## src/rtl/fifo_loop_ctrl_pkg.sv

```systemverilog
// Shared types and default timing constants for the FIFO loop test sequencer.
package fifo_loop_ctrl_pkg;

    typedef enum logic [1:0] {
        ST_IDLE   = 2'd0,
        ST_FILL   = 2'd1,
        ST_SETTLE = 2'd2,
        ST_DRAIN  = 2'd3
    } state_e;

    localparam int unsigned CLK_HZ        = 50_000_000;
    localparam int unsigned TICK_HZ       = 1000;
    localparam int unsigned TICK_MAX_DFLT = CLK_HZ / TICK_HZ / 2;
    localparam int unsigned ROUND_CNT_W   = 16;

endpackage

```

## src/rtl/fifo_loop_tick.sv

```systemverilog
// Clock-enable generator: one-cycle tick every TICK_MAX cycles while enabled.
module fifo_loop_tick #(
    parameter int unsigned TICK_MAX = 4
) (
    input  logic clk,
    input  logic rst_n,
    input  logic en,
    input  logic clr,
    output logic tick_c
);

    localparam int unsigned CNT_W = (TICK_MAX > 1) ? $clog2(TICK_MAX) : 1;

    logic [CNT_W-1:0] cnt_q;
    logic [CNT_W-1:0] cnt_d;

    always_comb begin
        cnt_d  = cnt_q;
        tick_c = en && (cnt_q == CNT_W'(TICK_MAX - 1));
        if (clr) begin
            cnt_d = '0;
        end else if (en) begin
            cnt_d = tick_c ? '0 : cnt_q + CNT_W'(1);
        end
    end

    always_ff @(posedge clk or negedge rst_n) begin
        if (!rst_n) begin
            cnt_q <= '0;
        end else begin
            cnt_q <= cnt_d;
        end
    end

endmodule

```

## src/rtl/fifo_loop_ctrl.sv

```systemverilog
// FIFO demo sequencer: fills with an incrementing pattern on ticks, drains and
// checks every word, counting rounds and flagging any mismatch.
module fifo_loop_ctrl
    import fifo_loop_ctrl_pkg::*;
#(
    parameter int unsigned DATA_W   = 8,
    parameter int unsigned DEPTH    = 256,
    parameter int unsigned TICK_MAX = TICK_MAX_DFLT,
    parameter int unsigned SETTLE   = 4
) (
    input  logic                   sys_clk,
    input  logic                   sys_rst_n,
    input  logic                   start,
    input  logic                   stop,
    input  logic                   continuous,
    output logic                   wr_req,
    output logic [DATA_W-1:0]      wr_data,
    input  logic                   wr_full,
    output logic                   rd_req,
    input  logic [DATA_W-1:0]      rd_data,
    input  logic                   rd_empty,
    output logic                   busy,
    output logic                   round_done,
    output logic                   err,
    output logic [ROUND_CNT_W-1:0] round_cnt
);

    localparam int unsigned CNT_MAX = (DEPTH > SETTLE) ? DEPTH : SETTLE;
    localparam int unsigned CNT_W   = $clog2(CNT_MAX + 1);

    state_e                   state_q, state_d;
    logic [CNT_W-1:0]         word_cnt_q, word_cnt_d;
    logic [CNT_W-1:0]         fill_cnt_q, fill_cnt_d;
    logic [DATA_W-1:0]        pattern_q, pattern_d;
    logic [DATA_W-1:0]        expect_q, expect_d;
    logic [DATA_W-1:0]        wr_data_q, wr_data_d;
    logic [ROUND_CNT_W-1:0]   round_cnt_q, round_cnt_d;
    logic                     wr_req_q, wr_req_d;
    logic                     rd_req_q, rd_req_d;
    logic                     rd_vld_q, rd_vld_d;
    logic                     busy_q, busy_d;
    logic                     round_done_q, round_done_d;
    logic                     err_q, err_d;
    logic                     tick_c;
    logic                     tick_clr_c;
    logic                     drain_end_c;

    fifo_loop_tick #(
        .TICK_MAX (TICK_MAX)
    ) u_tick (
        .clk    (sys_clk),
        .rst_n  (sys_rst_n),
        .en     (state_q != ST_IDLE),
        .clr    (tick_clr_c),
        .tick_c (tick_c)
    );

    // Drain ends once all written words (or an empty FIFO) are consumed and no read is in flight.
    assign drain_end_c = ((word_cnt_q == fill_cnt_q) || (tick_c && rd_empty))
                         && !rd_req_q && !rd_vld_q;
    assign tick_clr_c  = (state_d != state_q);

    always_comb begin
        state_d      = state_q;
        word_cnt_d   = word_cnt_q;
        fill_cnt_d   = fill_cnt_q;
        pattern_d    = pattern_q;
        expect_d     = expect_q;
        wr_data_d    = wr_data_q;
        round_cnt_d  = round_cnt_q;
        err_d        = err_q;
        wr_req_d     = 1'b0;
        rd_req_d     = 1'b0;
        round_done_d = 1'b0;
        rd_vld_d     = rd_req_q;

        case (state_q)
            ST_IDLE: begin
                if (start) begin
                    state_d     = ST_FILL;
                    err_d       = 1'b0;
                    round_cnt_d = '0;
                    pattern_d   = '0;
                    expect_d    = '0;
                    word_cnt_d  = '0;
                end
            end
            ST_FILL: begin
                if ((word_cnt_q == CNT_W'(DEPTH)) || wr_full) begin
                    state_d    = ST_SETTLE;
                    fill_cnt_d = word_cnt_q;
                    word_cnt_d = '0;
                end else if (tick_c) begin
                    wr_req_d   = 1'b1;
                    wr_data_d  = pattern_q;
                    pattern_d  = pattern_q + DATA_W'(1);
                    word_cnt_d = word_cnt_q + CNT_W'(1);
                end
            end
            ST_SETTLE: begin
                if (word_cnt_q >= CNT_W'(SETTLE - 1)) begin
                    state_d    = ST_DRAIN;
                    word_cnt_d = '0;
                end else begin
                    word_cnt_d = word_cnt_q + CNT_W'(1);
                end
            end
            ST_DRAIN: begin
                if (rd_vld_q) begin
                    if (rd_data != expect_q) begin
                        err_d = 1'b1;
                    end
                    expect_d = expect_q + DATA_W'(1);
                end
                if (drain_end_c) begin
                    round_done_d = 1'b1;
                    round_cnt_d  = round_cnt_q + ROUND_CNT_W'(1);
                    word_cnt_d   = '0;
                    state_d      = (stop || !continuous) ? ST_IDLE : ST_FILL;
                end else if (tick_c && !rd_empty && (word_cnt_q < fill_cnt_q)) begin
                    rd_req_d   = 1'b1;
                    word_cnt_d = word_cnt_q + CNT_W'(1);
                end
            end
            default: begin
                state_d = ST_IDLE;
            end
        endcase

        busy_d = (state_d != ST_IDLE);
    end

    always_ff @(posedge sys_clk or negedge sys_rst_n) begin
        if (!sys_rst_n) begin
            state_q      <= ST_IDLE;
            word_cnt_q   <= '0;
            fill_cnt_q   <= '0;
            pattern_q    <= '0;
            expect_q     <= '0;
            wr_data_q    <= '0;
            round_cnt_q  <= '0;
            err_q        <= 1'b0;
            wr_req_q     <= 1'b0;
            rd_req_q     <= 1'b0;
            rd_vld_q     <= 1'b0;
            busy_q       <= 1'b0;
            round_done_q <= 1'b0;
        end else begin
            state_q      <= state_d;
            word_cnt_q   <= word_cnt_d;
            fill_cnt_q   <= fill_cnt_d;
            pattern_q    <= pattern_d;
            expect_q     <= expect_d;
            wr_data_q    <= wr_data_d;
            round_cnt_q  <= round_cnt_d;
            err_q        <= err_d;
            wr_req_q     <= wr_req_d;
            rd_req_q     <= rd_req_d;
            rd_vld_q     <= rd_vld_d;
            busy_q       <= busy_d;
            round_done_q <= round_done_d;
        end
    end

    assign wr_req     = wr_req_q;
    assign wr_data    = wr_data_q;
    assign rd_req     = rd_req_q;
    assign busy       = busy_q;
    assign round_done = round_done_q;
    assign err        = err_q;
    assign round_cnt  = round_cnt_q;

endmodule

```

## config.mk

```make
export PLATFORM = ihp-sg13g2
export DESIGN_NAME = fifo_loop_ctrl
export DESIGN_NICKNAME = d
export VERILOG_FILES = /design/src/rtl/fifo_loop_ctrl_pkg.sv /design/src/rtl/fifo_loop_tick.sv /design/src/rtl/fifo_loop_ctrl.sv
export SDC_FILE = /design/constraint.sdc
export NUM_CORES = 1
export LEC_CHECK = 0
export BUFFER_PORTS_ARGS = -buffer_cell sg13g2_buf_2
export CORE_MARGIN = 30
export CORE_UTILIZATION = 46
export CTS_BUF_LIST = sg13g2_buf_16
export DETAILED_ROUTE_END_ITERATION = 8
export GPL_ROUTABILITY_DRIVEN = 0
export HOLD_SLACK_MARGIN = 0.12
export PLACE_DENSITY = 0.67
export REMOVE_ABC_BUFFERS = 1
export SYNTH_ARGS = -nofsm -noshare
export SYNTH_HDL_FRONTEND = slang
export SYNTH_SLANG_ARGS = --single-unit
```

## constraint.sdc

```tcl
create_clock -name sys_clk -period 1.6 [get_ports sys_clk]
set_input_delay 0.32 -clock sys_clk [delete_from_list [all_inputs] [get_ports sys_clk]]
set_output_delay 0.32 -clock sys_clk [all_outputs]
set_load 0.1 [all_outputs]
```

==> flow_summary.json, run 1 <==
{
  "start_util_pct": 47.4,
  "ys_ff_latch": 81,
  "synthMostInstantiatedCell": "dfrbpq_1",
  "root_buffer": "buf_16",
  "synth.area.top_cells": "dfrbpq_1 53%, xnor2_1 5.6%, nor2_1 5.1%",
  "required_ns": 1.68,
  "layout_min_cycle_time_ns": 1.70,
  "drc_errors": 0,
  "drv_fanout": 1,
  "status": "complete, but fails checks",
  "htreeDepth": 4,
  "synth_area_per_cell_sq_um": 17.8,
  "die_x_microns": 188,
  "clkLatencyLatePin_ns": 0.21,
  "dp_hpwl_microns": 9870,
  "peakVddDrop_v": 0.0357,
  "wl_per_cell_microns": 23.8,
  "rows": 33,
  "p_switching_mw": 1.48,
  "taps": 0,
  "cts.sinks": 81,
  "start_kind": "register",
  "areaGrowthSynthToFinish_pct": 22.0,
  "hold-worst-slack_ns": 0.227,
  "hold_viol_final": 0,
  "cp_slowest_cell": "or4_1",
  "wl_microns": 13400,
  "fin_ws_ns": -0.100,
  "synth_common_cells": "81 x dfrbpq_1, 53 x nor2_1, 31 x nand2_1",
  "antenna_found_initial": 0,
  "worstPathCellList": "nand3_1 > or4_1 > or3_2 > buf_1 > buf_1 > buf_1 > buf_1 > buf_1 > buf_1 > buf_1 > buf_1 > nand3_1 > nand4_1",
  "synth_top_area_share_pct": 52.5,
  "clock_skew_ns": 0.00493,
  "ant_nets": 0,
  "worstPathMaxFanout": 3,
  "period_share_pct": 106,
  "grt_first_pass_wirelength_microns": 20300,
  "leakagePower_nw": 485,
  "via_per_inst": 5.83,
  "ioPinCount": 44,
  "nNetsFinal": 564,
  "fin_cells": 562,
  "tns_ns": -0.200,
  "synth_area_leader_cell": "dfrbpq_1",
  "hp-class": "reg2reg",
  "drtPass1Iterations": 4,
  "port_buffers": 43,
  "slew_headroom_pct": 91.0,
  "p_clk_share_pct": 34.7,
  "slew_violations": 0,
  "via_count": 3277,
  "dieArea_sq_um": 35400,
  "cts_made_buffers": 17,
  "switching_share_pct": 23.0,
  "internal-power_mw": 4.96,
  "violations": "fanout limit, setup timing",
  "yosys.cell_types.count": 32,
  "antenna_cells": 0,
  "setup_viol": 3,
  "p_comb_share_pct": 17.5,
  "synth_cells": 425,
  "grt_max_degree": 17,
  "worst_slew_pin_slew_ns": 0.225,
  "power.total_mw": 6.44,
  "ys_warn_count": 1,
  "cp_slowest_stage_delay_ns": 0.26,
  "worst-setup-path-type": "reg2reg",
  "drive_above_1_share_pct": 16.7,
  "crit_buf_inv": 8,
  "clockBufferDepth": 2,
  "grtUsageTotal_pct": 4.88,
  "cts_tree": "done",
  "die_y_microns": 188,
  "overflow": 0,
  "critPathTopFamily": "simple AND/OR/NAND/NOR gates",
  "cts_hold_buf": 0,
  "fmax_mhz": 588,
  "synth_ff_type": "dfrbpq_1",
  "seqPwrFrac_pct": 47.8,
  "cp-end-kind": "register",
  "arrival_ns": 1.78,
  "cpMostUsedCell": "buf_1",
  "core_region_area_sq_um": 15900,
  "dp.cells": 505,
  "grt_pass1_vias": 3214,
  "rsz0062_at_grt": "true",
  "synth_area_sq_um": 7550,
  "ys_seq_area_share_pct": 52.5,
  "max_cap_viol_count": 0,
  "clk_pin_slew_ns": 0.03,
  "p_per_area_nw_per_um2": 698,
  "dr.first_iter.drc_count": 152
}
## power by group through the flow
stage               registers, mW  logic [mW]  clock network (mW)
detailed placement           3.09        1.08                   0
global route                 3.09        1.23                2.35
CTS                          3.07        1.10                2.27
global placement             3.09        1.08                   0
finish                       3.08        1.13                2.23
floorplan                    3.23       0.566                   0
## logic make-up after synthesis
family	after synthesis	share of synthesized area [%]
mux	16	3.84
compound gates	45	5.74
buf+inv	42	5.33
simple gates	187	22.2
flops	81	52.5
xor+xnor	54	10.4
## worst paths after layout
path	from	end	slack, ns	depth (start not counted)
setup / recovery	u_tick.cnt_q[0]$_DFFE_PN0P_	state_q[0]$_DFF_PN0_	-0.10	13
hold / removal	rd_req$_DFF_PN0_	rd_vld_q$_DFF_PN0_	0.23	0
setup reg to reg	u_tick.cnt_q[0]$_DFFE_PN0P_	state_q[0]$_DFF_PN0_	-0.10	13
hold reg to reg	rd_req$_DFF_PN0_	rd_vld_q$_DFF_PN0_	0.23	0
max in group asynchronous	sys_rst_n	rd_vld_q$_DFF_PN0_	0.72	3
min in group asynchronous	sys_rst_n	u_tick.cnt_q[5]$_DFFE_PN0P_	0.35	1
## per-layer routing
layer / vias to the layer above / GRT usage (%) / wire [microns]
Metal3: 72 / 7.79 / 5780
Metal4: 0 / 0 / 309
Metal1: 1741 / - / -
Metal2: 1464 / 12.2 / 7300
Metal5: - / 0 / 0
## registers in the layout (all words and copies together), names as in the netlist
signal / cells
round_cnt: 16
u_tick.cnt_q: 15
fill_cnt_q: 9
word_cnt_q: 9
expect_q: 8
pattern_q: 8
wr_data: 8
state_q: 2
busy: 1
err: 1
rd_req: 1
rd_vld_q: 1
round_done: 1
wr_req: 1
## repair_timing
| action | CTS | global route |
|---|---|---|
| resized for setup | 3 | 16 |
| setup buffers | 5 | 21 |
| gates cloned | 0 | 0 |
| endpoints found under the hold margin | 0 | 0 |
| pin swaps | 4 | 21 |
| setup endpoints to repair | 6 | 39 |
## area by class of cell
class	count	area [sq um]
Clock buffer	17	771
Clock inverter	15	81.6
Fill cell	810	6710
Inverter	19	103
Multi-Input combinational cell	302	3240
Sequential cell	81	3980
Timing Repair Buffer	128	1040
## worst reg2reg max path, stage delays in order, from the launching register on
cell and delay [ns]:
dfrbpq_2 0.18, nand3_1 0.17, or4_1 0.26, or3_2 0.20, buf_1 0.09, buf_1 0.08, buf_1 0.07, buf_1 0.07
buf_1 0.07, buf_1 0.07, buf_1 0.07, buf_1 0.08, nand3_1 0.07, nand4_1 0.08
## per-stage QoR
| stage | util (%) | area [sq um] | setup WS, ns |
|---|---|---|---|
| 2_1_floorplan | - | 7250 | -0.317 |
| 3_3_place_gp | 50.9 | 8100 | -0.00602 |
| 3_5_place_dp | 50.9 | 8100 | -0.0224 |
| 4_1_cts | 56.6 | 9020 | 0.00515 |
| 5_1_grt | 57.9 | 9220 | -0.219 |
| 6_report | 57.9 | 9220 | -0.100 |
## layout by cell type, fill, tap and decap left out, types with 5 or more instances in the layout
cell type,instances
nand2_1,29
nand3_1,25
nor2_1,53
xor2_1,25
buf_2,52
nor3_1,5
dfrbpq_2,5
and2_1,12
inv_1,34
mux2_1,16
dfrbpq_1,76
nand4_1,10
nand2b_1,10
a21oi_2,5
buf_16,17
xnor2_1,29
o21ai_1,26
nor2b_1,9
buf_1,75
a21oi_1,11
nor3_2,6
Note: power is estimated with default switching activity, not from simulation.
==> inputs of run 2 (changes only) <==
--- a/config.mk
+++ b/config.mk
@@ -6,6 +6,7 @@
 export NUM_CORES = 1
 export LEC_CHECK = 0
 export BUFFER_PORTS_ARGS = -buffer_cell sg13g2_buf_2
+export CORE_ASPECT_RATIO = 0.8
 export CORE_MARGIN = 30
 export CORE_UTILIZATION = 46
 export CTS_BUF_LIST = sg13g2_buf_16
==> run 2 against run 1 <==
Maximum frequency rose by 8.7%. Non-clock buffer count fell by 15. Critical path depth decreased by 3. Clock skew shrank 0.00054 ns. Highest routed layer unchanged. Largest cell class unchanged. Routed wire length rose by 0.49%. The run ends with fanout limit unresolved. Register-to-register slack better by 0.14 ns. Final area shrank 0.95%. Sequential share of layout area rose by 0.53 points. Die area rose by 0.27%. Critical path type unchanged.
==> flow_summary.json, run 2 (synthesis gave the netlist of run 1 again) <==
{
  "antenna_cells": 0,
  "htreeDepth": 4,
  "cp_slowest_cell": "or4_1",
  "worstReg2RegEnd": "round_cnt[4]$_DFFE_PN0P_",
  "arrival_ns": 1.65,
  "rrSetupSlack_ns": 0.04,
  "wl_per_cell_microns": 24.6,
  "status": "complete, but fails checks",
  "final_cell_mix": "70 x dfrbpq_1, 57 x buf_2, 54 x buf_1",
  "clkLatencyLatePin_ns": 0.21,
  "hold_depth": 0,
  "via_count": 3254,
  "layout_min_cycle_time_ns": 1.56,
  "drv_fanout": 1,
  "cts_tree": "done",
  "layout_commonest_cell": "dfrbpq_1",
  "multi_input_area_sq_um": 3240,
  "seqCellArea_sq_um": 3990,
  "clockBufferDepth": 2,
  "overflow": 0,
  "power.total_mw": 6.47,
  "grt_max_degree": 17,
  "grtUsageTotal_pct": 5.04,
  "wl_microns": 13500,
  "use_metal2_pct": 12.8,
  "grt_pass1_vias": 3247,
  "drc_errors": 0,
  "critPathTopFamily": "simple AND/OR/NAND/NOR gates",
  "drive_above_1_share_pct": 19.0,
  "ant_nets": 0,
  "port_buffers": 43,
  "rows": 30,
  "crit_buf_inv": 3,
  "clk_pin_slew_ns": 0.02,
  "worstPathCellList": "xnor2_1 > nand4_1 > buf_2 > or4_1 > a21oi_2 > buf_2 > nand4_1 > buf_2 > o21ai_1 > a21oi_1",
  "cp_slowest_stage_delay_ns": 0.24,
  "cp-end-kind": "register",
  "hold-worst-slack_ns": 0.236,
  "ioPinCount": 44,
  "largest_register_ffs": 16,
  "setup_viol": 0,
  "use_metal4_pct": 0,
  "period_share_pct": 97.8,
  "gr-usage-metal3_pct": 7.89,
  "via_per_inst": 5.95,
  "hp-class": "reg2reg",
  "fin_cells": 547,
  "dr.first_iter.drc_count": 172,
  "start_kind": "register",
  "required_ns": 1.69,
  "rsz0062_at_grt": "true",
  "slew_headroom_pct": 90.3,
  "hold_start": "rd_req$_DFF_PN0_",
  "drtPass1Iterations": 4,
  "nFillCells": 857,
  "dieArea_sq_um": 35500,
  "start_util_pct": 46.7,
  "hold_viol_final": 0,
  "pre_cts_ws_ns": -0.00109,
  "cts.sinks": 81,
  "reg2reg_from": "word_cnt_q[1]$_DFFE_PN0P_",
  "antenna_found_initial": 0,
  "nNetsFinal": 549,
  "die_x_microns": 203,
  "fin_ws_ns": 0.0354,
  "slew_violations": 0,
  "worst-setup-path-type": "reg2reg",
  "holdPathEnd": "rd_vld_q$_DFF_PN0_",
  "top_usage_layer": "Metal2",
  "fmax_mhz": 639,
  "violations": "fanout limit",
  "worstPathMaxFanout": 3,
  "root_buffer": "buf_16",
  "peakVddDrop_v": 0.0190,
  "reg2reg_depth": 10,
  "clock_skew_ns": 0.00439,
  "worst_slew_pin_slew_ns": 0.243,
  "p_per_area_nw_per_um2": 708,
  "die_y_microns": 175,
  "taps": 0,
  "cpMostUsedCell": "buf_2",
  "areaGrowthSynthToFinish_pct": 20.9,
  "dp_hpwl_microns": 10200,
  "grt_first_pass_wirelength_microns": 20700,
  "core_region_area_sq_um": 16200,
  "tns_ns": 0,
  "dp.cells": 499,
  "cts_made_buffers": 17,
  "max_cap_viol_count": 0,
  "leakagePower_nw": 499
}
[run 2: changes by cell type in the layout (fill, tap and decap cells not counted), moves of 2 or more]
| cell | change |
|---|---|
| dfrbpq_1 | -6 |
| dfrbpq_2 | +6 |
| nand2_1 | +2 |
| buf_1 | -21 |
| buf_2 | +5 |
| nand2_2 | -2 |
[run 2: where the power goes]
group          switching (mW)  internal, mW
clock                   0.667          1.56
sequential             0.0856          3.00
combinational           0.730         0.428
[run 2: through the flow]
stage | util [%] | cell area [sq um]
3_5_place_dp | 49.9 | 8070
3_3_place_gp | 49.9 | 8070
4_1_cts | 55.3 | 8940
6_report | 56.5 | 9130
5_1_grt | 56.5 | 9130
2_1_floorplan | - | 7250
[run 2: cell type report]
class / count / share of cell area (%)
clock buffers: 17 / 8.45
multi-input cells: 302 / 35.5
flip-flops and latches: 81 / 43.7
inverters: 19 / 1.13
clock inverters: 15 / 0.894
repair buffers: 113 / 10.4
[run 2: worst max-delay path by stage]
| stage | from | end | slack, ns | cells after the start |
|---|---|---|---|---|
| floorplan | u_tick.cnt_q[6]$_DFFE_PN0P_ | pattern_q[7]$_DFFE_PN0P_ | -0.32 | 7 |
| global placement | word_cnt_q[1]$_DFFE_PN0P_ | round_cnt[12]$_DFFE_PN0P_ | 0.02 | 10 |
| detailed placement | fill_cnt_q[0]$_DFFE_PN0P_ | round_cnt[12]$_DFFE_PN0P_ | -0.001 | 10 |
| CTS | u_tick.cnt_q[6]$_DFFE_PN0P_ | round_cnt[13]$_DFFE_PN0P_ | 0.008 | 9 |
| global route | fill_cnt_q[1]$_DFFE_PN0P_ | round_cnt[3]$_DFFE_PN0P_ | -0.05 | 10 |
| finish | word_cnt_q[1]$_DFFE_PN0P_ | round_cnt[4]$_DFFE_PN0P_ | 0.04 | 10 |
[run 2: worst reg2reg max path: cells and delay by family (launching register included)]
family | cells | stage delay [ns]
compound gates | 3 | 0.28
buf+inv | 3 | 0.35
xor+xnor | 1 | 0.09
simple gates | 3 | 0.53
flops | 1 | 0.19
[run 2: per-layer routing]
metal | routed length [microns] | vias up
Metal3 | 5750 | 46
Metal1 | - | 1713
Metal2 | 7480 | 1495
Metal5 | 0 | -
Metal4 | 211 | 0
[run 2: timing repair]
item | CTS | global route
endpoints found under the setup margin | 5 | 44
hold buffers | 0 | 0
pin swaps | 3 | 20
resized for setup | 3 | 22
setup buffers | 1 | 16
==> inputs of run 3 (changes only) <==
--- a/config.mk
+++ b/config.mk
@@ -6,14 +6,13 @@
 export NUM_CORES = 1
 export LEC_CHECK = 0
 export BUFFER_PORTS_ARGS = -buffer_cell sg13g2_buf_2
-export CORE_ASPECT_RATIO = 0.8
 export CORE_MARGIN = 30
 export CORE_UTILIZATION = 46
 export CTS_BUF_LIST = sg13g2_buf_16
 export DETAILED_ROUTE_END_ITERATION = 8
 export GPL_ROUTABILITY_DRIVEN = 0
 export HOLD_SLACK_MARGIN = 0.12
-export PLACE_DENSITY = 0.67
+export PLACE_DENSITY = 0.64
 export REMOVE_ABC_BUFFERS = 1
 export SYNTH_ARGS = -nofsm -noshare
 export SYNTH_HDL_FRONTEND = slang
==> constraint.sdc (replaced) <==
create_clock -name sys_clk -period 2 [get_ports sys_clk]
set_input_delay 0.4 -clock sys_clk [delete_from_list [all_inputs] [get_ports sys_clk]]
set_output_delay 0.4 -clock sys_clk [all_outputs]
set_load 0.1 [all_outputs]
==> run 3 against run 2 <==
The run still ends with fanout limit unresolved. Maximum frequency decreased by 15%. Final area decreased by 4.4%. Sequential cell count unchanged. Clock power down 20%. Sequential power shrank 20%. Register-to-register slack improved by 0.13 ns. Critical path depth fell by 2. Sequential share of layout area is 1.8 points higher. Clock skew increased by 0.0038 ns. First-iteration DRC count shrank 36%. Global-route usage shrank 0.21 points. Critical path type unchanged.
==> flow_summary.json, run 3 (synthesis gave the netlist of run 1 again) <==
{
  "root_buffer": "buf_16",
  "clk_pin_slew_ns": 0.02,
  "multi_input_area_sq_um": 3180,
  "violations": "fanout limit",
  "clockBufferDepth": 2,
  "wl_microns": 12300,
  "die_y_microns": 188,
  "antenna_found_initial": 0,
  "ant_nets": 0,
  "peakVddDrop_v": 0.00422,
  "utilization_pct": 54.8,
  "cpMostUsedCell": "or4_1",
  "required_ns": 2.10,
  "start_util_pct": 47.4,
  "grt_max_degree": 17,
  "power.total_mw": 5.06,
  "cp_slowest_cell": "nand4_1",
  "seqCellArea_sq_um": 3970,
  "period_share_pct": 91.6,
  "slew_headroom_pct": 80.9,
  "ioPinCount": 44,
  "cts_hold_buf": 0,
  "antenna_cells": 0,
  "via_per_inst": 5.93,
  "cts_tree": "done",
  "place_area_sq_um": 7870,
  "design_area_sq_um": 8720,
  "dr.first_iter.drc_count": 110,
  "clkLatencyLatePin_ns": 0.21,
  "final_cell_mix": "81 x dfrbpq_1, 53 x nor2_1, 44 x buf_2",
  "clock_skew_ns": 0.00815,
  "cts_resized": 0,
  "grt_pass1_vias": 3165,
  "layout_min_cycle_time_ns": 1.83,
  "largest_register_ffs": 16,
  "worstPathCellList": "or4_1 > or4_1 > or3_2 > a21oi_2 > nand4_1 > nor2_2 > nand3_1 > mux2_1",
  "drive_above_1_share_pct": 13.8,
  "cts.sinks": 81,
  "status": "complete, but fails checks",
  "taps": 0,
  "nFillCells": 840,
  "drv_fanout": 1,
  "via_count": 3013,
  "core_region_area_sq_um": 15900,
  "worst_slew_pin_slew_ns": 0.480,
  "p_per_area_nw_per_um2": 580,
  "fmax_mhz": 546,
  "cts_made_buffers": 17,
  "drc_errors": 0,
  "leakagePower_nw": 506,
  "overflow": 0,
  "setup_viol": 0,
  "port_buffers": 43,
  "slew_violations": 0,
  "cp_slowest_stage_delay_ns": 0.32,
  "rsz0062_at_grt": "false",
  "dieArea_sq_um": 35400,
  "arrival_ns": 1.93,
  "postCtsSetupBuffers": 0,
  "areaGrowthSynthToFinish_pct": 15.5,
  "max_cap_viol_count": 0,
  "start_kind": "register",
  "worst-setup-path-type": "reg2reg",
  "grt_first_pass_wirelength_microns": 20000,
  "htreeDepth": 4,
  "crit_buf_inv": 0,
  "wl_per_cell_microns": 24.2,
  "cp-end-kind": "register",
  "die_x_microns": 188,
  "nNetsFinal": 510,
  "dp_hpwl_microns": 9440,
  "worstPathMaxFanout": 5,
  "tns_ns": 0,
  "critPathTopFamily": "simple AND/OR/NAND/NOR gates",
  "hold_viol_final": 0,
  "grtUsageTotal_pct": 4.83,
  "drtPass1Iterations": 4,
  "layout_commonest_cell": "dfrbpq_1",
  "hp-class": "reg2reg",
  "rows": 33
}
-- run 3: cell count changes in the layout (fill, tap and decap cells not counted), sizes merged --
cell	previous run	this run
buf	130	91
-- run 3: per-layer routing --
layer   track usage [%]  wire, microns  vias up
Metal1                -              -     1640
Metal2             12.5           6870     1343
Metal3             7.35           5310       30
Metal5                0              0        -
Metal4                0            138        0
-- run 3: final cells by class --
cell class | instances | area share, %
timing repair buffer | 74 | 7.07
clock inverter | 15 | 0.936
multi-input combinational | 302 | 36.5
clock buffer | 17 | 8.84
inverter | 19 | 1.19
sequential | 81 | 45.5
-- run 3: per-stage QoR --
stage	instances	hold WS, ns	worst slack, ns
after detailed placement	476	0.213	0.163
after global routing	508	0.231	0.0320
final	508	0.224	0.167
after global placement	476	0.210	0.216
after CTS	508	0.226	0.152
after floorplan	402	0.281	0.0829
-- run 3: worst register-to-register path, stage by stage, from the launching register on --
cell and delay [ns]:
dfrbpq_1 0.19, or4_1 0.23, or4_1 0.23, or3_2 0.19, a21oi_2 0.12, nand4_1 0.32
nor2_2 0.17, nand3_1 0.12, mux2_1 0.15
-- run 3: final timing paths --
kind,startpoint,end,slack (ns),depth (start not counted)
min reg2reg,rd_req$_DFF_PN0_,rd_vld_q$_DFF_PN0_,0.22,0
max reg2reg,u_tick.cnt_q[6]$_DFFE_PN0P_,round_cnt[13]$_DFFE_PN0P_,0.17,8
max,u_tick.cnt_q[6]$_DFFE_PN0P_,round_cnt[13]$_DFFE_PN0P_,0.17,8
min,rd_req$_DFF_PN0_,rd_vld_q$_DFF_PN0_,0.22,0
min in group asynchronous,sys_rst_n,round_cnt[0]$_DFFE_PN0P_,0.42,1
max in group asynchronous,sys_rst_n,fill_cnt_q[8]$_DFFE_PN0P_,1.04,3
-- run 3: where the power goes --
part           total, mW  switching [mW]  internal [mW]
combinational      0.800           0.525          0.275
sequential          2.47          0.0781           2.39
clock               1.79           0.542           1.25
total               5.06            1.15           3.91
